--- config.mk ---
export PLATFORM = asap7
export DESIGN_NAME = mux_arb_nxw
export DESIGN_NICKNAME = d
export VERILOG_FILES = /design/src/rtl/mux_arb_pkg.sv /design/src/rtl/rr_arbiter_n.sv /design/src/rtl/mux_arb_nxw.sv
export SDC_FILE = /design/constraint.sdc
export NUM_CORES = 1
export LEC_CHECK = 0
export BUFFER_PORTS_ARGS = -buffer_cell BUFx4_ASAP7_75t_R
export CAP_MARGIN = 20
export CORE_ASPECT_RATIO = 1.1
export CORE_MARGIN = 2
export CORE_UTILIZATION = 57
export CORNER = TC
export DETAILED_ROUTE_END_ITERATION = 8
export GPL_ROUTABILITY_DRIVEN = 0
export HOLD_SLACK_MARGIN = 3.0
export PLACE_DENSITY_LB_ADDON = 0.15
export RECOVER_POWER = 50
export SLEW_MARGIN = 20
export SYNTH_ARGS = -nofsm -noshare
export SYNTH_HDL_FRONTEND = slang
export SYNTH_SLANG_ARGS = --single-unit
--- constraint.sdc ---
# times in ps, capacitances in fF
create_clock -name clk -period 1860 [get_ports clk]
set_clock_uncertainty 5 [all_clocks]
set_input_delay 372 -clock clk [delete_from_list [all_inputs] [get_ports clk]]
set_output_delay 372 -clock clk [all_outputs]
set_load 5 [all_outputs]
--- src/rtl/mux_arb_pkg.sv ---
// Shared types and helpers for the N-way arbitrated output mux.
// Latency: n/a (declarations only).
// Backpressure: n/a.
//
// Contents: arbitration FSM state type, select-width helper, reset values.
package mux_arb_pkg;

  typedef enum logic {
    ARB    = 1'b0,
    LOCKED = 1'b1
  } arb_state_t;

  localparam arb_state_t STATE_RST     = ARB;
  localparam logic       OUT_VALID_RST = 1'b0;
  localparam logic       OUT_LAST_RST  = 1'b0;

  // Index width that stays legal for degenerate N (a 1-input mux still
  // needs a 1-bit select so port declarations never collapse to [-1:0]).
  function automatic int sel_w(input int n);
    return (n > 1) ? $clog2(n) : 1;
  endfunction

endpackage

--- src/rtl/rr_arbiter_n.sv ---
// Combinational N-request arbiter: round-robin from ptr, or fixed lowest-index.
// Latency: 0 cycles (pure combinational).
// Backpressure: none; the caller gates the grant with its own load enable.
//
// Ports:
//   prio_mode  0 = round-robin starting at ptr, 1 = lowest requesting index wins
//   ptr        round-robin start index (ignored in fixed mode)
//   req        per-channel request vector
//   grant      one-hot grant, all zero when no request
//   idx        encoded index of the granted channel (0 when no grant)
module rr_arbiter_n #(
  parameter int N     = 8,
  parameter int SEL_W = 3
) (
  input  logic             prio_mode,
  input  logic [SEL_W-1:0] ptr,
  input  logic [N-1:0]     req,
  output logic [N-1:0]     grant,
  output logic [SEL_W-1:0] idx
);

  logic             found;
  int               cand;
  logic [SEL_W-1:0] cidx;

  // Scan N candidates in priority order; the first requester wins. The
  // modulo keeps the wrap correct when N is not a power of two.
  always_comb begin
    grant = '0;
    idx   = '0;
    found = 1'b0;
    cand  = 0;
    cidx  = '0;
    for (int k = 0; k < N; k++) begin
      cand = prio_mode ? k : ((int'(ptr) + k) % N);
      cidx = SEL_W'(cand);
      if (!found && req[cidx]) begin
        found       = 1'b1;
        grant[cidx] = 1'b1;
        idx         = cidx;
      end
    end
  end

endmodule

--- src/rtl/mux_arb_nxw.sv ---
// N-input W-bit arbitrated mux with packet locking and one registered output stage.
// Latency: 1 cycle from input transfer to out_valid; one beat per cycle sustained.
// Backpressure: all in_ready drop while the out register is full and out_ready is low.
//
// Ports:
//   clk, rst_n              clock, asynchronous active-low reset
//   in_data/valid/last      per-channel beat, handshake and end-of-packet flag
//   in_ready                per-channel ready, at most one bit high
//   prio_mode               0 = round-robin, 1 = fixed priority (lowest index)
//   out_data/last/sel/valid registered output beat and source channel
//   out_ready               downstream ready
//   pkt_count               wrapping count of last beats loaded into the out register
module mux_arb_nxw
  import mux_arb_pkg::*;
#(
  parameter  int N     = 8,
  parameter  int W     = 32,
  parameter  int CNT_W = 16,
  localparam int SEL_W = sel_w(N)
) (
  input  logic                clk,
  input  logic                rst_n,
  input  logic [N-1:0][W-1:0] in_data,
  input  logic [N-1:0]        in_valid,
  input  logic [N-1:0]        in_last,
  output logic [N-1:0]        in_ready,
  input  logic                prio_mode,
  output logic [W-1:0]        out_data,
  output logic                out_last,
  output logic [SEL_W-1:0]    out_sel,
  output logic                out_valid,
  input  logic                out_ready,
  output logic [CNT_W-1:0]    pkt_count
);

  arb_state_t       state_q, state_d;
  logic [SEL_W-1:0] ptr_q, ptr_d;
  logic [SEL_W-1:0] lock_q, lock_d;

  logic [N-1:0]     arb_grant;
  logic [SEL_W-1:0] arb_idx;
  logic [N-1:0]     grant;
  logic [SEL_W-1:0] sel_idx;
  logic [SEL_W-1:0] next_idx;
  logic             load;
  logic             xfer;
  logic             xfer_last;

  rr_arbiter_n #(
    .N     (N),
    .SEL_W (SEL_W)
  ) u_arb (
    .prio_mode (prio_mode),
    .ptr       (ptr_q),
    .req       (in_valid),
    .grant     (arb_grant),
    .idx       (arb_idx)
  );

  // While a packet is in flight only the owning channel may be granted, and
  // only when it actually presents a beat; otherwise the cycle is a bubble.
  always_comb begin
    grant   = '0;
    sel_idx = arb_idx;
    if (state_q == LOCKED) begin
      grant[lock_q] = in_valid[lock_q];
      sel_idx       = lock_q;
    end else begin
      grant = arb_grant;
    end
  end

  assign load      = !out_valid || out_ready;
  // rst_n gating keeps in_ready low for the whole reset window even though
  // the empty out register would otherwise make load true.
  assign in_ready  = (load && rst_n) ? grant : '0;
  assign xfer      = |(in_valid & in_ready);
  assign xfer_last = in_last[sel_idx];
  assign next_idx  = (sel_idx == SEL_W'(N - 1)) ? '0 : sel_idx + SEL_W'(1);

  always_comb begin
    state_d = state_q;
    ptr_d   = ptr_q;
    lock_d  = lock_q;
    if (xfer) begin
      if (xfer_last) begin
        state_d = ARB;
        ptr_d   = next_idx;
      end else begin
        state_d = LOCKED;
        lock_d  = sel_idx;
      end
    end
  end

  always_ff @(posedge clk or negedge rst_n) begin
    if (!rst_n) begin
      state_q <= STATE_RST;
      ptr_q   <= '0;
      lock_q  <= '0;
    end else begin
      state_q <= state_d;
      ptr_q   <= ptr_d;
      lock_q  <= lock_d;
    end
  end

  // Out register: payload only changes on a transfer; an empty load slot
  // just clears valid so stale data is never re-presented as a new beat.
  always_ff @(posedge clk or negedge rst_n) begin
    if (!rst_n) begin
      out_valid <= OUT_VALID_RST;
      out_data  <= '0;
      out_last  <= OUT_LAST_RST;
      out_sel   <= '0;
    end else if (load) begin
      out_valid <= xfer;
      if (xfer) begin
        out_data <= in_data[sel_idx];
        out_last <= xfer_last;
        out_sel  <= sel_idx;
      end
    end
  end

  always_ff @(posedge clk or negedge rst_n) begin
    if (!rst_n) begin
      pkt_count <= '0;
    end else if (xfer && xfer_last) begin
      pkt_count <= pkt_count + CNT_W'(1);
    end
  end

endmodule

**Yosys cells after proc, flatten, opt, wreduce, memory -nomap -nowiden**

Cells that the tools add are included.

- $add $sub $neg: 9
- Magnitude comparators: 19
- Equal/unequal tests: 1
- Multiplexer cells: 76
- Bitwise operators: 10
- Reductions and logical operators: 31

Operator list:

| operator | count |
|---|---|
| 32-bit binary-select mux with 3-bit select | 1 |
| 8-bit 2-to-1 mux | 10 |
| 8-bit bitwise OR | 7 |
| 3-bit 2-to-1 mux | 18 |
| 3-bit by 4-bit < comparator with 1-bit output (second input constant) | 10 |
| 32-bit 2-to-1 mux | 1 |
| 1-bit binary-select mux with 3-bit select | 10 |
| 1-bit demux with 3-bit select | 9 |
| 3-bit by 1-bit >= comparator with 1-bit output (second input constant) | 9 |
| 1-bit 2-to-1 mux | 27 |
| 1-bit logical AND | 18 |
| 16-bit by 1-bit adder with 16-bit output (second input constant) | 1 |
| 8-bit AND | 2 |
| 3-bit adder (second input constant) | 4 |
| 1-bit zero test | 8 |
| 8-bit OR reduction | 1 |
| 3-bit by 1-bit adder with 3-bit output (second input constant) | 2 |
| 3-bit by 2-bit adder with 3-bit output (second input constant) | 2 |
| 2-bit AND reduction | 3 |
| 3-bit equality test (second input constant) | 1 |
| 1-bit logical OR | 1 |
| 1-bit NOT | 1 |

- Bits in registers: 60
- Input bits: 276
- Output and inout port bits: 61
- Logic and storage cells: 154

**Depth between registers and ports, before layout**

Gate-level depths: netlist of the first run.

- Depth in word-level cells: 30
- Mapped depth: 19
- Gate-level depth less buffers: 12

**Hierarchy**

Synthesis of the first run repeated with hierarchy kept, for this count alone.

- Cells, all modules: 956
- Area, all modules: 110.968 µm²

Modules (own cells, without submodules):

| module | instances | cells each | area each (µm²) | seq. area each (µm²) |
|---|---|---|---|---|
| mux_arb_nxw | 1 | 734 | 87.320 | 22.745 |
| rr_arbiter_n | 1 | 222 | 23.649 | 0.000 |

**Worst setup path before layout of the first run**

OpenSTA, ideal clock, no wires.

- Path kind: input-to-output
- From: input prio_mode
- To: output in_ready[5]
- Data arrival time: 709.0 ps
- Required time: 1483.0 ps
- Path slack: 774.0 ps
- Stages on the path: 12
- Path buffers: 4
- Path through: BUFx6f > OR4x1 > OA211x2 > BUFx3 > AO22x1 > BUFx2 > BUFx2 > OR5x1 > AO21x1 > AND5x1 > AO21x1 > INVx1

- Word-level cells in the longest chain between the ends: 27
- Elaborated cells on any way between the ends: 102
- Those cells by class: 16 x order compare; 57 x mux; 7 x bitwise; 22 x reduce/logical

RTL lines:

| element | RTL line | text |
|---|---|---|
| start: declaration | mux_arb_nxw.sv:27 | `input logic prio_mode,` |
| branches (longest 24 deep; another with 3-bit by 4-bit < comparator with 1-bit output) | - |  |
| 8-bit 2-to-1 mux (*) | rr_arbiter_n.sv:37 | `if (!found && req[cidx]) begin` |
| 8-bit 2-to-1 mux (*) | mux_arb_nxw.sv:65 | `if (state_q == LOCKED) begin` |
| 8-bit 2-to-1 mux (*) | mux_arb_nxw.sv:76 | `assign in_ready = (load && rst_n) ? grant : '0;` |
| end: declaration | mux_arb_nxw.sv:26 | `output logic [N-1:0] in_ready,` |

Mark *: on every way between the ends. The select of a mux whose other input is x is not followed.

**Worst setup path after layout of the first run**

- From: input prio_mode
- To: output in_ready[0]

The elaborated chain is that of the path after synthesis.

==> flow_summary.ini, run 1 <==
[route]
drc = 0
drtAntennaViolNets = 0
routedWlPerCell_um = 2.98
vias = 12200
first_iter_violations = 394
drtPass1Iterations = 6
drt_wl_total_um = 4230
viasPerCell = 8.56

[timing]
hold_ws_ps = 51.7
rsz0062_at_grt = false
finalHoldViolations = 0
max_freq_mhz = 782
finalCritPeriodShare = 0.688
timing.slew.headroom = 0.0587
fin_ws_ps = 581
tns_ps = 0
setup_viol = 0
finalMaxSlewViolations = 0
tightest_slew_ps = 301
finalCriticalPeriod_ps = 1279

[synthesis]
synthesis.area_um2 = 123
synth_top_area_cell = DFFASRHQNx1
async_reset_ff_frac = 1.00
synthAdderAreaFrac = 0
ys_seq_area_frac = 0.185
yosys-top-cells-area = DFFASRHQNx1, OA211x2, AO211x2
yosysTopAreaCellShare = 0.185
synth_compound_area_frac = 0.476
synth-xor-area-share = 0.0214
synth_comb_area_leader = compound AO/OA/AOI/OAI gates
ys_warn_count = 1
synth_seq_cells = 60
postSynthCellCount = 1004
yosys.cell_types.count = 43
synth-simple-area-share = 0.215
dominantRegCellSynth = DFFASRHQNx1
syn_area_per_cell_um2 = 0.122

[finish]
drive_above_1_share = 0.544
design_area_um2 = 157
num_antenna_cells = 0
nets = 1581
most-common-layout-cells = BUFx4, OA211x2, AO21x1
post-route-util = 0.746
area_growth_pct = 27.8
instances_no_fill = 1422
layout_commonest_cell = BUFx4

[run]
maxCapViolations = 0

[critical_path]
critPathRequiredTime_ps = 1483
crit_chain = BUFx4, INVx1, NAND2x1, NAND2x1, AO22x1, NOR2x1, AND3x1, AO32x1, OAI21x1, INVx1, BUFx4
arrival_ps = 902
endpoint_kind = primary output
startpoint_type = primary input
critPathKind = primary input to primary output
critPathMaxFanout = 24
cp_slowest_cell = NOR2x1
max_stage_delay_ps = 85

[placed_design]
hpwl_um = 3280
pre_cts_slack_ps = 592
placed_area_um2 = 154
place_inst = 1404
portBuffers = 336

[clock_tree]
cts_buffers = 9
clk_latency_ps = 61
cts_tree = done
clk_path_buf_depth = 2
clk_pin_slew_ps = 20
cts_resized = 0
cts_root_buf = BUFx4
cts_max_level = 3
cts_setup_buffers = 0
ctsHoldBuffers = 0
cts.sinks = 60

[die]
dieHeight_um = 19.4
num_rows = 56
initial_utilization = 0.583
core_area_um2 = 211
pin_count = 337
die-area_um2 = 349
die_w_um = 18.0

[power_and_ir_drop]
p_per_area_nw_per_um2 = 4500
internal_power_mw = 0.362
pwr-share-seq = 0.111
power.total_mw = 0.707
clock_power_share = 0.047
power.switching_mw = 0.345
p_leak_nw = 130
p_sw_frac = 0.488
max-vdd-ir-drop_uv = 2400
combPwrFrac = 0.842

[global_route]
grt_overflow = 0
grt_pass1_vias = 10600
grt_max_degree = 100
grt_use_total = 0.138
grt_pass1_wl_um = 6170

[status]
outcome = finished clean

[worst_hold_path]
min_path_type = register to register
## worst paths after layout
check                      startpoint       endpoint  slack (ps)  cells past startpoint
setup reg to reg             ptr_q[0]   out_data[22]         827                     14
min in group asynchronous       rst_n  pkt_count[15]         349                      1
hold / removal               out_last       out_last          52                      1
setup / recovery            prio_mode    in_ready[0]         581                     11
max in group asynchronous       rst_n   out_data[29]        1426                      1
hold reg to reg              out_last       out_last          52                      1
## critical path: cells and delay by family
kind,cells,cell delay (ps)
AND/OR/NAND/NOR,4,234
buffers and inverters,4,139
AO/OA/AOI/OAI,3,147
## cells in the mapped netlist, types with 11 or more instances
cell type,number
AND2x2,56
AND3x1,70
AND4x1,24
AO211x2,49
AO21x1,117
AO221x1,11
AOI21x1,13
AOI22x1,11
BUFx2,84
BUFx3,19
DFFASRHQNx1,60
INVx1,78
NAND2x1,21
OA211x2,150
OA21x2,44
OAI21x1,16
OR3x1,32
OR4x1,30
## registers in the layout (all words and copies together) (netlist names)
name,cells
out_data,32
pkt_count,16
lock_q,3
out_sel,3
ptr_q,3
out_last,1
out_valid,1
state_q,1
## power groups by stage
stage	sequential, mW	clock [mW]	combinational (mW)
after floorplan	0.0704	0	0.531
after global placement	0.0789	0	0.583
after detailed placement	0.0788	0	0.585
after CTS	0.0779	0.0333	0.586
after global routing	0.0792	0.0345	0.615
final	0.0783	0.0332	0.596
## cells by family (layout without fill, tap and decap cells)
logic type             count (synthesis)  count (layout)
AND/OR/NAND/NOR                      278             278
buffers and inverters                190             437
AO/OA/AOI/OAI                        459             459
flip-flops                            60              60
other                                  1              60
XOR/XNOR                              16              16
## routing by layer
| layer | global-route usage | part of all wire | routed length [um] |
|---|---|---|---|
| M2 | 0.299 | 0.31 | 1330 |
| M3 | 0.243 | 0.43 | 1830 |
| M4 | 0.0658 | 0.17 | 702 |
| M5 | 0.0742 | 0.088 | 372 |
| M6 | 0 | 0 | 0 |
| M7 | 0 | 0 | 0 |
## final cells by class
| cell class | count | area [um2] |
|---|---|---|
| tie cells | 60 | 2.62 |
| fillers | 1195 | 53.6 |
| inverters | 78 | 3.43 |
| well taps | 112 | 3.27 |
| clock inverters | 2 | 0.146 |
| flip-flops and latches | 60 | 22.7 |
| multi-input cells | 753 | 87.6 |
| clock buffers | 14 | 1.85 |
| repair buffers | 343 | 35.4 |
No activity file was read; power rests on OpenSTA's default activity.
==> run 2: changes to the inputs <==
- CORE_UTILIZATION: 57 -> 53
- clock period: 1860 -> 1277 ps (I/O delays scaled with it)
==> run 2 against run 1 <==
  * Wire length is 1.4% higher
  * Worst setup slack worse by 350 ps
  * First-iteration DRC count is 9.4% higher
  * Register-to-register slack worse by 450 ps
  * Sequential share of layout area is 0.20 points lower
  * Global-route usage is 0.76 points lower
  * Clock-buffer cell count is 1 higher
  * Utilization is 4.0 points lower
  * Die area is 5.9% higher
  * Largest power group unchanged
==> flow_summary.ini, run 2 (synthesized netlist as in run 1, its figures left out) <==
[status]
outcome = finished clean

[worst_hold_path]
holdPathEnd = out_last
min_from = out_last
min_path_type = register to register
min_path_cells = 1

[timing]
max_freq_mhz = 954
tightest_slew_ps = 264
finalCriticalPeriod_ps = 1048
setup_viol = 0
tns_ps = 0
finalHoldViolations = 0
finalCritPeriodShare = 0.821
timing.slew.headroom = 0.174
rsz0062_at_grt = false
finalMaxSlewViolations = 0

[clock_tree]
cts_resized = 0
cts.sinks = 60
cts_tree = done
clk_latency_ps = 61
clk_path_buf_depth = 2
cts_max_level = 3
clk_pin_slew_ps = 19
cts_root_buf = BUFx4
cts_buffers = 9
ctsHoldBuffers = 0
cts_setup_buffers = 0

[critical_path]
crit_chain = BUFx4, INVx1, NAND2x1, NAND2x1, AO22x1, NOR2x1, AND3x1, AO32x1, OAI21x1, INVx1, BUFx4
max_stage_delay_ps = 85
cp_slowest_cell = NOR2x1
critPathKind = primary input to primary output
arrival_ps = 788
reg2regPathDepth = 13
r2r-start = ptr_q[0]
rrSetupSlack_ps = 379
endpoint_kind = primary output
critPathRequiredTime_ps = 1017
critPathMaxFanout = 24
reg2reg_to = out_data[27]
startpoint_type = primary input

[route]
drt_wl_total_um = 4290
vias = 12300
drtAntennaViolNets = 0
routedWlPerCell_um = 2.99
drc = 0
dr_wl_m3_um = 1790
viasPerCell = 8.56
first_iter_violations = 431
drt-m2-wl_um = 1430
drtPass1Iterations = 7
wl_m4_um = 661

[finish]
top_regs = out_data (32), pkt_count (16)
fillers = 1257
layout_commonest_cell = BUFx4
nets = 1591
instances_no_fill = 1435
drive_above_1_share = 0.547
post-route-util = 0.705
area_growth_pct = 29.6
largest_reg_flops = 32
num_antenna_cells = 0
most-common-layout-cells = BUFx4, OA211x2, AO21x1
regMostFlops = out_data

[global_route]
grt_pass1_vias = 10600
grt_max_degree = 98
grt_pass1_wl_um = 6160
grt_use_total = 0.130
grt_overflow = 0

[run]
maxCapViolations = 0

[placed_design]
portBuffers = 336
hpwl_um = 3310
place_inst = 1412

[die]
core_area_um2 = 226
initial_utilization = 0.544
dieHeight_um = 20.0
pin_count = 337
die-area_um2 = 370
num_rows = 58
die_w_um = 18.5

[power_and_ir_drop]
p_per_area_nw_per_um2 = 6650
max-vdd-ir-drop_uv = 3420
p_leak_nw = 133
[run 2: cell count changes in the layout (fill, tap and decap cells not counted), sizes merged]
cell	change
BUF	+11
INV	-2
[run 2: worst max-delay path by stage]
stage / start / endpoint / slack [ps] / depth (start not counted)
final: prio_mode / in_ready[0] / 229 / 11
after global routing: prio_mode / in_ready[0] / 212 / 11
after CTS: prio_mode / in_ready[0] / 237 / 11
after detailed placement: prio_mode / pkt_count[15] / 181 / 14
after global placement: prio_mode / pkt_count[15] / 189 / 14
after floorplan: prio_mode / in_ready[5] / 424 / 12
[run 2: layout make-up]
| cell class | count | area, um2 | share of cell area |
|---|---|---|---|
| Multi-Input combinational cell | 753 | 87.6 | 0.550 |
| Clock buffer | 15 | 1.82 | 0.0114 |
| Inverter | 78 | 3.43 | 0.0215 |
| Sequential cell | 60 | 22.7 | 0.143 |
| Timing Repair Buffer | 353 | 37.6 | 0.236 |
| Tie cell | 60 | 2.62 | 0.0165 |
| Tap cell | 116 | 3.38 | 0.0212 |
[run 2: metal layers]
| layer | track usage | vias to the layer above | part of all wire |
|---|---|---|---|
| M7 | 0 | - | 0 |
| M1 | - | 4389 | - |
| M5 | 0.0793 | 4 | 0.096 |
| M4 | 0.0581 | 218 | 0.15 |
| M3 | 0.219 | 1203 | 0.42 |
| M6 | 0 | 0 | 0 |
| M2 | 0.290 | 6472 | 0.33 |
[run 2: through the flow]
stage	power [mW]	cell area [um2]	setup slack, ps	hold WS [ps]
finish	1.06	159	229	52.2
global route	1.09	159	212	55.2
CTS	1.02	157	237	52.4
detailed placement	0.975	155	181	52.9
global placement	0.967	155	189	52.2
floorplan	0.876	125	424	50.1
[run 2: worst max-delay path, delay by kind of cell]
| family | cells | cell delay (ps) |
|---|---|---|
| buffers and inverters | 4 | 141 |
| and+or+nand+nor | 4 | 233 |
| AOI/OAI and AO/OA | 3 | 149 |
[run 2: power breakdown]
part           switching [mW]  internal [mW]  leakage, nW  total (mW)
combinational           0.466          0.433          120       0.899
sequential             0.0223         0.0919         10.7       0.114
clock                  0.0198         0.0259         2.30      0.0456
